**src/rtl/pincfg_multi.sv**
```systemverilog
// Multi-channel step/dir output pin stage: per-channel setup/pulse/gap timing,
// polarity, and sticky shutdown masking. PINCFG_MULTI_PENDING_EN adds a one-deep pending-step slot.
module pincfg_multi #(
  parameter int NUM_CHANNELS = 2,
  parameter int OUT_WIDTH    = 8,
  parameter int DUR_WIDTH    = 16
) (
  input  logic                    clk,
  input  logic                    rst_n,
  input  logic [NUM_CHANNELS-1:0] step_pulse,
  input  logic [NUM_CHANNELS-1:0] dir,
  output logic [OUT_WIDTH-1:0]    pins_out,
  input  logic                    pin_shutdown,
  input  logic                    wb_stb_i,
  input  logic                    wb_cyc_i,
  input  logic                    wb_we_i,
  input  logic [3:0]              wb_adr_i,
  input  logic [31:0]             wb_dat_i,
  output logic [31:0]             wb_dat_o,
  output logic                    wb_ack_o
);

  typedef enum logic [1:0] {S_IDLE, S_SETUP, S_HIGH, S_LOW} state_t;

  localparam logic [DUR_WIDTH-1:0] CNT_ONE = DUR_WIDTH'(1);

  logic [OUT_WIDTH-1:0] r_polarity;
  logic [DUR_WIDTH-1:0] r_dir_setup;
  logic [DUR_WIDTH-1:0] r_low_min;
  logic [DUR_WIDTH-1:0] r_step_dur [NUM_CHANNELS];

  logic r_sync1;
  logic r_sync2;
  logic r_in_shutdown;

  logic                    w_wr;
  logic                    w_clear;
  logic [NUM_CHANNELS-1:0] w_step_active;
  logic [NUM_CHANNELS-1:0] w_dir_q;
  logic [NUM_CHANNELS-1:0] w_overrun;
  logic [OUT_WIDTH-1:0]    w_pin_raw;
  logic                    w_unused;

  assign w_wr     = wb_cyc_i && wb_stb_i && wb_we_i;
  assign w_clear  = w_wr && (wb_adr_i == 4'd1);
  assign wb_ack_o = 1'b1;
  assign w_unused = ^wb_dat_i;

  always_ff @(posedge clk) begin
    if (!rst_n) begin
      r_polarity  <= '0;
      r_dir_setup <= '0;
      r_low_min   <= '0;
      for (int i = 0; i < NUM_CHANNELS; i++) begin
        r_step_dur[i] <= '0;
      end
    end else if (w_wr) begin
      case (wb_adr_i)
        4'd0:    r_polarity  <= wb_dat_i[OUT_WIDTH-1:0];
        4'd2:    r_dir_setup <= wb_dat_i[DUR_WIDTH-1:0];
        4'd3:    r_low_min   <= wb_dat_i[DUR_WIDTH-1:0];
        default: ;
      endcase
      for (int i = 0; i < NUM_CHANNELS; i++) begin
        if (wb_adr_i == 4'(8 + i)) begin
          r_step_dur[i] <= wb_dat_i[DUR_WIDTH-1:0];
        end
      end
    end
  end

  // Clear beats a same-cycle synchronised shutdown; a held input re-sets it next cycle.
  always_ff @(posedge clk) begin
    if (!rst_n) begin
      r_sync1       <= 1'b0;
      r_sync2       <= 1'b0;
      r_in_shutdown <= 1'b0;
    end else begin
      r_sync1 <= pin_shutdown;
      r_sync2 <= r_sync1;
      if (w_clear) begin
        r_in_shutdown <= 1'b0;
      end else if (r_sync2) begin
        r_in_shutdown <= 1'b1;
      end
    end
  end

  always_comb begin
    wb_dat_o = '0;
    case (wb_adr_i)
      4'd0:    wb_dat_o[OUT_WIDTH-1:0]  = r_polarity;
      4'd1:    wb_dat_o[NUM_CHANNELS:0] = {w_overrun, r_in_shutdown};
      4'd2:    wb_dat_o[DUR_WIDTH-1:0]  = r_dir_setup;
      4'd3:    wb_dat_o[DUR_WIDTH-1:0]  = r_low_min;
      default: ;
    endcase
    for (int i = 0; i < NUM_CHANNELS; i++) begin
      if (wb_adr_i == 4'(8 + i)) begin
        wb_dat_o[DUR_WIDTH-1:0] = r_step_dur[i];
      end
    end
  end

  genvar gi;
  generate
    for (gi = 0; gi < NUM_CHANNELS; gi++) begin : g_ch
      state_t               r_state;
      state_t               w_state_next;
      logic [DUR_WIDTH-1:0] r_cnt;
      logic [DUR_WIDTH-1:0] w_cnt_next;
      logic                 r_dir_q;
      logic                 w_dir_next;
      logic                 r_overrun;
      logic                 w_ovr_next;
      logic                 w_req;
      logic                 w_req_used;
      logic                 w_exit;
      logic                 w_acc;
      logic                 w_acc_dir;
`ifdef PINCFG_MULTI_PENDING_EN
      logic                 r_pend_vld;
      logic                 w_pend_vld_next;
      logic                 r_pend_dir;
      logic                 w_pend_dir_next;
`endif

      always_ff @(posedge clk) begin
        if (!rst_n) begin
          r_state   <= S_IDLE;
          r_cnt     <= '0;
          r_dir_q   <= 1'b0;
          r_overrun <= 1'b0;
`ifdef PINCFG_MULTI_PENDING_EN
          r_pend_vld <= 1'b0;
          r_pend_dir <= 1'b0;
`endif
        end else begin
          r_state   <= w_state_next;
          r_cnt     <= w_cnt_next;
          r_dir_q   <= w_dir_next;
          r_overrun <= w_ovr_next;
`ifdef PINCFG_MULTI_PENDING_EN
          r_pend_vld <= w_pend_vld_next;
          r_pend_dir <= w_pend_dir_next;
`endif
        end
      end

      always_comb begin
        w_state_next = r_state;
        w_cnt_next   = r_cnt;
        w_dir_next   = r_dir_q;
        w_ovr_next   = r_overrun;
        w_req        = step_pulse[gi] && !r_in_shutdown;
        w_req_used   = 1'b0;
        w_exit       = 1'b0;
        w_acc        = 1'b0;
        w_acc_dir    = dir[gi];
`ifdef PINCFG_MULTI_PENDING_EN
        w_pend_vld_next = r_pend_vld;
        w_pend_dir_next = r_pend_dir;
`endif
        case (r_state)
          S_IDLE: begin
            if (w_req) begin
              w_acc      = 1'b1;
              w_req_used = 1'b1;
            end
          end
          S_SETUP: begin
            if (r_cnt == CNT_ONE) begin
              if (r_step_dur[gi] != '0) begin
                w_state_next = S_HIGH;
                w_cnt_next   = r_step_dur[gi];
              end else if (r_low_min != '0) begin
                w_state_next = S_LOW;
                w_cnt_next   = r_low_min;
              end else begin
                w_exit = 1'b1;
              end
            end else begin
              w_cnt_next = r_cnt - CNT_ONE;
            end
          end
          S_HIGH: begin
            if (r_cnt == CNT_ONE) begin
              if (r_low_min != '0) begin
                w_state_next = S_LOW;
                w_cnt_next   = r_low_min;
              end else begin
                w_exit = 1'b1;
              end
            end else begin
              w_cnt_next = r_cnt - CNT_ONE;
            end
          end
          S_LOW: begin
            if (r_cnt == CNT_ONE) begin
              w_exit = 1'b1;
            end else begin
              w_cnt_next = r_cnt - CNT_ONE;
            end
          end
          default: w_state_next = S_IDLE;
        endcase

        if (w_exit) begin
          w_state_next = S_IDLE;
`ifdef PINCFG_MULTI_PENDING_EN
          // A buffered step takes the freed channel first; otherwise a step arriving now does.
          if (r_pend_vld) begin
            w_acc           = 1'b1;
            w_acc_dir       = r_pend_dir;
            w_pend_vld_next = 1'b0;
          end else if (w_req) begin
            w_acc      = 1'b1;
            w_req_used = 1'b1;
          end
`endif
        end

        if (w_req && !w_req_used) begin
`ifdef PINCFG_MULTI_PENDING_EN
          if (!w_pend_vld_next) begin
            w_pend_vld_next = 1'b1;
            w_pend_dir_next = dir[gi];
          end else begin
            w_ovr_next = 1'b1;
          end
`else
          w_ovr_next = 1'b1;
`endif
        end

        if (w_acc) begin
          w_dir_next = w_acc_dir;
          if ((w_acc_dir != r_dir_q) && (r_dir_setup != '0)) begin
            w_state_next = S_SETUP;
            w_cnt_next   = r_dir_setup;
          end else if (r_step_dur[gi] != '0) begin
            w_state_next = S_HIGH;
            w_cnt_next   = r_step_dur[gi];
          end else if (r_low_min != '0) begin
            w_state_next = S_LOW;
            w_cnt_next   = r_low_min;
          end else begin
            w_state_next = S_IDLE;
          end
        end

        if (w_clear) begin
          w_ovr_next = 1'b0;
        end
      end

      assign w_step_active[gi] = (r_state == S_HIGH) && !r_in_shutdown;
      assign w_dir_q[gi]       = r_dir_q;
      assign w_overrun[gi]     = r_overrun;
      assign w_pin_raw[2*gi]   = w_step_active[gi];
      assign w_pin_raw[2*gi+1] = w_dir_q[gi];
    end

    for (gi = 2 * NUM_CHANNELS; gi < OUT_WIDTH; gi++) begin : g_spare
      assign w_pin_raw[gi] = 1'b0;
    end
  endgenerate

  assign pins_out = r_polarity ^ w_pin_raw;

endmodule

```
**config.mk**
```make
export PLATFORM = ihp-sg13g2
export DESIGN_NAME = pincfg_multi
export DESIGN_NICKNAME = d
export VERILOG_FILES = /design/src/rtl/pincfg_multi.sv
export SDC_FILE = /design/constraint.sdc
export NUM_CORES = 1
export LEC_CHECK = 0
export BUFFER_PORTS_ARGS = -buffer_cell sg13g2_buf_2
export CAP_MARGIN = 20
export CELL_PAD_IN_SITES_DETAIL_PLACEMENT = 2
export CELL_PAD_IN_SITES_GLOBAL_PLACEMENT = 2
export CORE_MARGIN = 25
export CORE_UTILIZATION = 41
export CTS_BUF_LIST = sg13g2_buf_4
export CTS_CLUSTER_SIZE = 8
export DETAILED_ROUTE_END_ITERATION = 10
export GPL_TIMING_DRIVEN = 0
export HOLD_SLACK_MARGIN = 0.06
export PLACE_DENSITY = 0.94
export SLEW_MARGIN = 20
export SYNTH_ARGS = -nofsm -noshare
export SYNTH_HDL_FRONTEND = slang
export SYNTH_SLANG_ARGS = --single-unit
```
**constraint.sdc**
```tcl
create_clock -name clk -period 2.3 [get_ports clk]
set_clock_uncertainty 0.1 [all_clocks]
set_input_delay 0.345 -clock clk [delete_from_list [all_inputs] [get_ports clk]]
set_output_delay 0.345 -clock clk [all_outputs]
set_load 0.005 [all_outputs]
```
==> results.yml, run 1 <==
critical_path:
  r2r_cells: 11
  cp.arrival_ns: 2.34
  crit_path_start_kind: "flop"
  cp_max_fo: 8
  path_cells: "nor4_2 > nand4_1 > buf_4 > nand2_1 > buf_4 > buf_1 > buf_2 > buf_2 > mux2_1 > a22oi_1 > o21ai_1"
  end_kind: "flop"
  rrSetupSlack_ns: 0.13
  cpPeakStageDelay_ns: 0.27
  slowest_stage: "dfrbpq_1"
  worstSetupPathType: "flop to flop"
  cp.required_ns: 2.47
timing:
  max_slew_margin_pct: 83.4
  setup_violations: 0
  final_max_slew_viol_count: 0
  fin_hold_ws_ns: 0.0708
  period_needed_ns: 2.17
  final.period_utilization_pct: 94.5
  fmax_mhz: 460
  worst_pin_slew_ns: 0.416
  setup_ws_ns: 0.125
  setup_tns_ns: 0
  drv_fanout: 1
  rsz0062_at_grt: "no"
  hold_violations: 0
outcome:
  status: "finished with violations"
  violations: "fanout limit"
synthesis:
  ys.flop_type: "dfrbpq_1"
  syn_area_mm2: 0.0137
  ys_seq_elements: 115
  ys_warn_count: 1
  ys_seq_area_share_pct: 41.0
  synth_cells: 867
  ys_types: 42
  syn_avg_cell_area_um2: 15.9
power:
  combPwrFrac_pct: 13.2
  p_per_area_mw_per_mm2: 299
  irDropWorstVdd_uv: 6030
  swShare_pct: 21.9
  internal_power_uw: 3860
  switching_power_uw: 1080
  power.share.clock_pct: 29.2
  total_power_uw: 4940
  leakagePower_uw: 1.10
  sequentialPowerShare_pct: 57.6
hold_path:
  hp-class: "input pin to flop"
  hold_depth: 3
layout:
  diodes: 0
  final_cell_mix: "tiehi (116), dfrbpq_1 (115), buf_1 (85)"
  area_growth_pct: 20.3
  drive_above_1_share_pct: 17.6
  postLayoutCellArea_mm2: 0.0165
  mostFrequentLayoutCell: "tiehi"
  fin_nets: 1205
grt:
  grt_pass1_wl_um: 64300
  grtUsageTotal_pct: 10.6
  gr-total-overflow: 0
  grt_start_max_net_pins: 17
  first_global_vias: 7903
  antenna_found_initial: 0
die:
  core-area_mm2: 0.0331
  die_w_um: 233
  die-area_mm2: 0.0543
  taps: 0
  num_io_pins: 87
  row_count: 48
  die_h_um: 233
  initial_core_util_pct: 41.5
placed_design:
  place_congestion: 0.506
  dpl.hpwl_um: 33900
  place_area_mm2: 0.0155
  io_buffers: 48
  dp_slack_ns: -0.0747
routing:
  num_vias: 7508
  ant_nets: 0
  drc: 0
  routed_wl_um: 44800
  dr.pass1.iters: 4
  wl_per_cell_um: 38.3
  viasPerCell: 6.42
  drt_iter0_drc: 493
clocking:
  ctsRootBufferMaster: "buf_4"
  htreeDepth: 5
  cts_tree: "done"
  cts_buffers: 49
  cts_buffer_depth: 3
  clk_pin_slew_worst_paths_ns: 0.04
  cts.sinks: 115
  clock_latency_ns: 0.40
run:
  drv_cap: 0
## area by class of cell
type	count	area [um^2]
buffer	108	1240
inverter	15	85.3
clock inverter	13	70.8
multi-input combinational	627	6800
clock buffer	49	711
fill	2171	16500
tie	132	958
sequential	115	5630
timing repair buffer	111	1050
## worst paths after layout
kind / from / endpoint
worst max-delay path: r_dir_setup[11] / g_ch[0].r_cnt[14]
worst min-delay path: wb_dat_i[3] / r_polarity[3]
worst max register to register: r_dir_setup[11] / g_ch[0].r_cnt[14]
worst min register to register: r_sync1 / r_sync2
## power groups by stage
stage / logic [uW] / clock network, uW / registers [uW]
floorplan: 428 / 0 / 2860
global placement: 558 / 0 / 2870
detailed placement: 605 / 0 / 2880
CTS: 624 / 1430 / 2850
global route: 708 / 1540 / 2850
finish: 651 / 1440 / 2850
## timing repair
action | in CTS | in global routing
resized for setup | 0 | 4
endpoints found under the hold margin | 9 | 9
setup buffers | 2 | 0
hold buffers | 9 | 7
pin swaps | 1 | 0
setup endpoints to repair | 10 | 28
## state kept, by name, summed over array words and instances, names as in the netlist
signal	flops
g_ch.r_state	4
r_sync2	1
g_ch.r_overrun	2
r_polarity	8
r_dir_setup	16
g_ch.r_dir_q	2
r_sync1	1
g_ch.r_cnt	32
r_step_dur	32
r_low_min	16
r_in_shutdown	1
## worst max-delay path: cells and delay by family, from the launching register on
family,cells,cell delay (ns)
buffers and inverters,5,0.80
AND/OR/NAND/NOR,3,0.47
flip-flops,1,0.27
AO/OA/AOI/OAI,2,0.21
multiplexers,1,0.20
## synthesized netlist by cell type (all sizes together), types with 6 or more instances
library cell / n / share of area [%]
and2: 52 / 3.4
nor2b: 13 / 0.88
xnor2: 14 / 1.5
o21ai: 78 / 5.1
nand2: 64 / 3.4
a221oi: 7 / 0.74
a22oi: 51 / 4.0
nand2b: 27 / 1.9
nor2: 28 / 1.7
a21oi: 90 / 6.2
nand4: 6 / 0.48
a21o: 29 / 2.7
buf: 108 / 9.0
inv: 15 / 0.62
nand3b: 6 / 0.55
or2: 8 / 0.57
nor4: 32 / 3.1
mux2: 58 / 7.7
nand3: 28 / 1.8
dfrbpq: 115 / 41
nor3: 12 / 1.1
xor2: 14 / 1.5
## layer usage
| metal | track usage (%) | wire length [um] |
|---|---|---|
| Metal2 | 25.9 | 22500 |
| Metal3 | 17.1 | 19900 |
| Metal4 | 0.408 | 2270 |
| Metal5 | 0 | 20 |
## stage by stage
step	instances	util, %
5_1_grt	1170	50.0
2_1_floorplan	997	-
3_5_place_dp	1090	46.7
6_report	1170	50.0
3_3_place_gp	1045	45.7
4_1_cts	1163	49.6
## cells by family (layout without fill, tap and decap cells)
group,Yosys count,in the layout,share of synthesized area (%)
other,2,132,0.106
and+or+nand+nor,286,286,19.9
DFF,115,115,41.0
muxes,58,58,7.65
buffers and inverters,123,296,9.65
AOI/OAI and AO/OA,255,255,18.8
xor gates and xnor gates,28,28,2.96
Power figures use the tool's default switching activity.
==> inputs of run 2 (changes only) <==
Settings changed: SETUP_SLACK_MARGIN set to 0.5.
==> run 2 against run 1 <==
Compared with the run above: the run still ends with fanout limit unresolved; setup slack better by 0.31 ns; sequential share of layout area fell by 0.98 points; global-route usage is 0.28 points higher; routed wire length rose by 10%; non-clock buffer count is 16 higher; sequential power about the same; fmax increased by 17%; die area unchanged; largest power group unchanged; final area is 3.5% higher; first-iteration DRC count increased by 25%; critical path type is now input pin to flop; highest routed layer unchanged.
==> results.yml, run 2 (synthesis gave the netlist of run 1 again) <==
layout:
  multi_input_area_mm2: 0.00691
  largest_registers: "g_ch.r_cnt x32, r_step_dur x32"
  area_growth_pct: 24.5
  fin_nets: 1221
  drive_above_1_share_pct: 22.5
  final.fill_count: 2110
  final_util_pct: 51.7
  final_cell_mix: "tiehi (116), dfrbpq_1 (100), buf_2 (89)"
  mostFrequentLayoutCell: "tiehi"
  regArea_mm2: 0.00566
  diodes: 0
die:
  die_w_um: 233
  die_h_um: 233
  num_io_pins: 87
  core-area_mm2: 0.0331
  initial_core_util_pct: 41.5
  taps: 0
  row_count: 48
  die-area_mm2: 0.0543
critical_path:
  cpPeakStageDelay_ns: 0.25
  r2r_start: "r_low_min[4]"
  rr_endpoint: "g_ch[1].r_cnt[0]"
  rrSetupSlack_ns: 0.47
  cp.required_ns: 2.47
  end_kind: "flop"
  cp.arrival_ns: 2.04
  path_cells: "buf_4 > nand2b_1 > nor2_2 > buf_1 > buf_2 > inv_1 > o21ai_1 > buf_2 > buf_4 > buf_1 > mux2_1"
  worstSetupPathType: "input pin to flop"
  slowest_stage: "buf_1"
  crit_path_start_kind: "input pin"
  r2r_cells: 12
  cp_max_fo: 8
timing:
  hold_violations: 0
  drv_fanout: 1
  max_slew_margin_pct: 82.5
  rsz0062_at_grt: "yes"
  worst_pin_slew_ns: 0.439
  period_needed_ns: 1.87
  final_max_slew_viol_count: 0
  fmax_mhz: 536
  final.period_utilization_pct: 81.1
  fin_hold_ws_ns: 0.0737
  setup_violations: 0
routing:
  ant_nets: 0
  routed_wl_um: 49400
  wl_per_cell_um: 41.6
  drt_iter0_drc: 618
  viasPerCell: 6.73
  num_vias: 7977
  drc: 0
  dr.pass1.iters: 5
power:
  p_per_area_mw_per_mm2: 293
  leakagePower_uw: 1.08
  irDropWorstVdd_uv: 11600
clocking:
  cts_tree: "done"
  ctsRootBufferMaster: "buf_4"
  clk_pin_slew_worst_paths_ns: 0.04
  cts_buffer_depth: 3
  cts.sinks: 115
  clock_latency_ns: 0.41
  cts_buffers: 49
  htreeDepth: 5
grt:
  antenna_found_initial: 0
  grt_pass1_wl_um: 65700
  gr-total-overflow: 0
  grt_start_max_net_pins: 17
  first_global_vias: 7993
  grtUsageTotal_pct: 10.9
placed_design:
  place_congestion: 0.506
  dpl.hpwl_um: 33900
  io_buffers: 48
hold_path:
  min_from: "wb_dat_i[3]"
  hold-path-endpoint: "r_polarity[3]"
  hp-class: "input pin to flop"
  hold_depth: 3
outcome:
  violations: "fanout limit"
  status: "finished with violations"
run:
  drv_cap: 0
==> run 2: cell types whose count changed in the layout (fill, tap and decap cells not counted), sizes merged <==
| cell | change |
|---|---|
| buf | +15 |
| dlygate4sd3 | +1 |
==> run 2: worst max-delay path: cells and delay by family <==
| kind | cells | cell delay, ns |
|---|---|---|
| simple gates | 2 | 0.32 |
| mux | 1 | 0.23 |
| compound gates | 1 | 0.12 |
| buf+inv | 7 | 1.03 |
==> run 2: layout make-up <==
type / instances / share of cell area, %
multi-input cells: 627 / 40.4
inverters: 15 / 0.498
plain buffers: 108 / 7.72
clock buffers: 49 / 4.15
flip-flops and latches: 115 / 33.1
clock inverters: 13 / 0.413
tie cells: 132 / 5.60
repair buffers: 127 / 8.20
==> run 2: power breakdown <==
part | switching [uW] | internal [uW]
Clock | 661 | 793
Combinational | 417 | 292
Sequential | 46.0 | 2810
==> run 2: metal layers <==
metal	GRT usage, %	wire length [um]	up-vias
Metal4	0.352	3270	20
Metal2	26.7	25000	3910
Metal3	17.5	21000	418
Metal5	0	113	-
Metal1	-	-	3629
==> run 2: worst max-delay path by stage <==
stage                       from                 to  slack [ns]  cells after the start
2_1_floorplan        wb_adr_i[2]       wb_dat_o[12]        0.80                      6
3_3_place_gp     r_dir_setup[11]  g_ch[0].r_cnt[14]        0.33                      8
3_5_place_dp     r_dir_setup[11]  g_ch[0].r_cnt[14]       -0.07                     10
4_1_cts        r_step_dur[0][14]   g_ch[0].r_cnt[0]        0.50                     10
5_1_grt             r_low_min[4]   g_ch[1].r_cnt[0]        0.42                     12
6_report             wb_adr_i[0]  r_step_dur[0][29]        0.43                     11
==> run 2: what timing repair did <==
action	4_1_cts	5_1_grt
setup buffers	9	8
pin swaps	8	17
resized for setup	46	45
endpoints found under the hold margin	9	11
hold buffers	9	8
endpoints found under the setup margin	52	58
==> run 2: through the flow <==
step / cell area, um^2 / TNS, ns / setup slack, ns / total power, uW / std cells
2_1_floorplan: 14700 / 0 / 0.804 / 3290 / 997
3_3_place_gp: 15100 / 0 / 0.333 / 3430 / 1045
3_5_place_dp: 15500 / -0.153 / -0.0747 / 3480 / 1090
4_1_cts: 16700 / 0 / 0.503 / 4910 / 1170
5_1_grt: 17100 / 0 / 0.421 / 5170 / 1186
6_report: 17100 / 0 / 0.434 / 5020 / 1186
==> inputs of run 3 (changes only) <==
Settings changed: ABC_AREA set to 1, CORE_UTILIZATION 41 to 38.
Clock period 2.3 ns to 1.85 ns, I/O delays scaled along.
==> run 3 against run 2 <==
Compared with the run above: register-to-register slack worse by 0.42 ns; via count up 46%; the flow still finishes with violations (fanout limit); largest power group unchanged; core utilization up 4.5 points; sequential cell count unchanged; routed wire length up 69%; die area up 9.5%; setup slack worse by 0.38 ns; final area up 20%; cell count up 34%; count of clock-buffer cells in the layout unchanged; critical endpoint is now g_ch[1].r_cnt[8]; first-iteration DRC count up 130%; total power up 77%.
==> results.yml, run 3 <==
clocking:
  cts_tree: "done"
  htreeDepth: 5
  cts_buffers: 49
  ctsRootBufferMaster: "buf_4"
  clk_pin_slew_worst_paths_ns: 0.05
  clock_latency_ns: 0.43
  cts_buffer_depth: 3
  cts.sinks: 115
die:
  row_count: 50
  core-area_mm2: 0.0366
  die_h_um: 244
  initial_core_util_pct: 39.1
  die-area_mm2: 0.0595
  taps: 0
  die_w_um: 244
  num_io_pins: 87
synthesis:
  ys.flop_type: "dfrbpq_1"
  ys_top_cells_by_area: "dfrbpq_1 (39%), nand2_1 (11%), o21ai_1 (7.4%)"
  ys_seq_elements: 115
  synth_most_common_cell: "nand2_1"
  synth_top_area_cell: "dfrbpq_1"
  synth_common_cells: "nand2_1 (224), o21ai_1 (116), dfrbpq_1 (115)"
  synth_top_area_share_pct: 39.4
  syn_avg_cell_area_um2: 12.8
  ys_seq_area_share_pct: 39.4
  ys_warn_count: 1
  synth_cells: 1119
  ys_types: 31
  syn_area_mm2: 0.0143
routing:
  drc: 0
  dr.pass1.iters: 5
  num_vias: 11642
  wl_per_cell_um: 52.5
  drt_iter0_drc: 1447
  routed_wl_um: 83400
  viasPerCell: 7.33
  ant_nets: 0
timing:
  rsz0062_at_grt: "yes"
  hold_violations: 0
  max_slew_margin_pct: 82.7
  fmax_mhz: 556
  period_needed_ns: 1.80
  final_max_slew_viol_count: 0
  setup_violations: 0
  worst_pin_slew_ns: 0.434
  final.period_utilization_pct: 97.2
  drv_fanout: 1
  fin_hold_ws_ns: 0.184
  setup_tns_ns: 0
layout:
  final_util_pct: 56.3
  largest_registers: "g_ch.r_cnt x32, r_step_dur x32"
  final_cell_mix: "nand2_1 (164), buf_1 (155), o21ai_1 (116), tiehi (116), nand3_1 (103)"
  area_growth_pct: 43.9
  mostFrequentLayoutCell: "nand2_1"
  diodes: 0
  final.fill_count: 2304
  fin_nets: 1623
  drive_above_1_share_pct: 34.6
  postLayoutCellArea_mm2: 0.0206
critical_path:
  crit_path_start_kind: "flop"
  worstSetupPathType: "flop to flop"
  rrSetupSlack_ns: 0.05
  rr_endpoint: "g_ch[1].r_cnt[8]"
  end_kind: "flop"
  r2r_cells: 13
  r2r_start: "r_low_min[15]"
  cp_max_fo: 8
  cp.required_ns: 2.03
  cp.arrival_ns: 1.98
hold_path:
  min_from: "step_pulse[0]"
  hold_depth: 4
  hp-class: "input pin to flop"
  hold-path-endpoint: "g_ch[0].r_dir_q"
placed_design:
  place_congestion: 0.531
  dpl.hpwl_um: 39300
  place_area_mm2: 0.0160
  io_buffers: 52
power:
  leakagePower_uw: 1.14
  irDropWorstVdd_uv: 11800
  total_power_uw: 8890
  p_per_area_mw_per_mm2: 432
grt:
  gr-total-overflow: 0
  grt_start_max_net_pins: 17
  antenna_found_initial: 0
  first_global_vias: 11090
  grtUsageTotal_pct: 15.8
  grt_pass1_wl_um: 101000
outcome:
  status: "finished with violations"
  violations: "fanout limit"
run:
  drv_cap: 0
-- run 3: cell count changes after synthesis, moves of 26 or more --
cell	delta
nor2_1	+60
a21o_1	-26
inv_1	+100
nand2_1	+162
nand3_1	+75
o21ai_1	+38
mux2_1	-58
and2_1	-50
-- run 3: layer usage --
layer / vias up / wire [um] / global-route usage [%]
Metal1: 4524 / - / -
Metal3: 1183 / 35000 / 24.6
Metal2: 5840 / 35500 / 37.7
Metal5: - / 1330 / 0
Metal4: 95 / 11500 / 2.64
-- run 3: kinds of logic (layout without fill, tap and decap cells) --
group	Yosys count	in the layout	synth area share, %
AOI/OAI and AO/OA	270	270	18.0
buffers and inverters	217	556	11.7
and+or+nand+nor	491	491	28.2
other	2	132	0.102
DFF	115	115	39.4
xor gates and xnor gates	24	24	2.44
-- run 3: what timing repair did --
item	4_1_cts	5_1_grt
hold buffers	21	0
pin swaps	73	81
gates resized for setup	272	182
endpoints found under the hold margin	68	0
gates cloned	0	0
setup endpoints to repair	79	115
setup buffers	110	48
-- run 3: power by group --
group,internal [uW],switching [uW],total [uW]
clock network,993,1070,2060
registers,3700,205,3910
logic,1070,1850,2920
-- run 3: stage by stage --
step,cells,worst slack [ns]
floorplan,1249,0.564
global placement,1301,0.117
detailed placement,1347,-0.115
CTS,1540,0.315
global route,1588,0.0286
finish,1588,0.0510
-- run 3: how the worst max path moves through the flow --
stage,slack [ns],endpoint,from,cells after the start
floorplan,0.56,g_ch[1].r_cnt[10],r_low_min[4],12
global placement,0.12,wb_dat_o[15],wb_adr_i[0],9
global route,0.03,g_ch[0].r_cnt[6],r_low_min[15],13
finish,0.05,g_ch[1].r_cnt[8],r_low_min[15],13
CTS,0.31,g_ch[1].r_cnt[13],r_low_min[11],13
detailed placement,-0.11,g_ch[1].r_cnt[13],r_dir_setup[15],12
-- run 3: worst max-delay path, cell delays in order, from the launching register on --
cell,delay (ns)
dfrbpq_2,0.22
buf_8,0.10
nor2_2,0.09
nand3_1,0.13
nor2_2,0.10
nand2_2,0.14
nor2_2,0.11
inv_2,0.06
o21ai_1,0.18
buf_8,0.13
buf_16,0.07
buf_16,0.07
nand2_2,0.06
a21oi_2,0.09
-- run 3: layout make-up --
cell class / instances / area, um^2 / area share (%)
plain buffers: 91 / 1190 / 5.80
clock buffers: 49 / 711 / 3.46
clock inverters: 13 / 70.8 / 0.344
inverters: 126 / 818 / 3.98
multi-input cells: 785 / 7590 / 36.9
flip-flops and latches: 115 / 5760 / 28.0
tie cells: 132 / 958 / 4.66
repair buffers: 277 / 3470 / 16.9
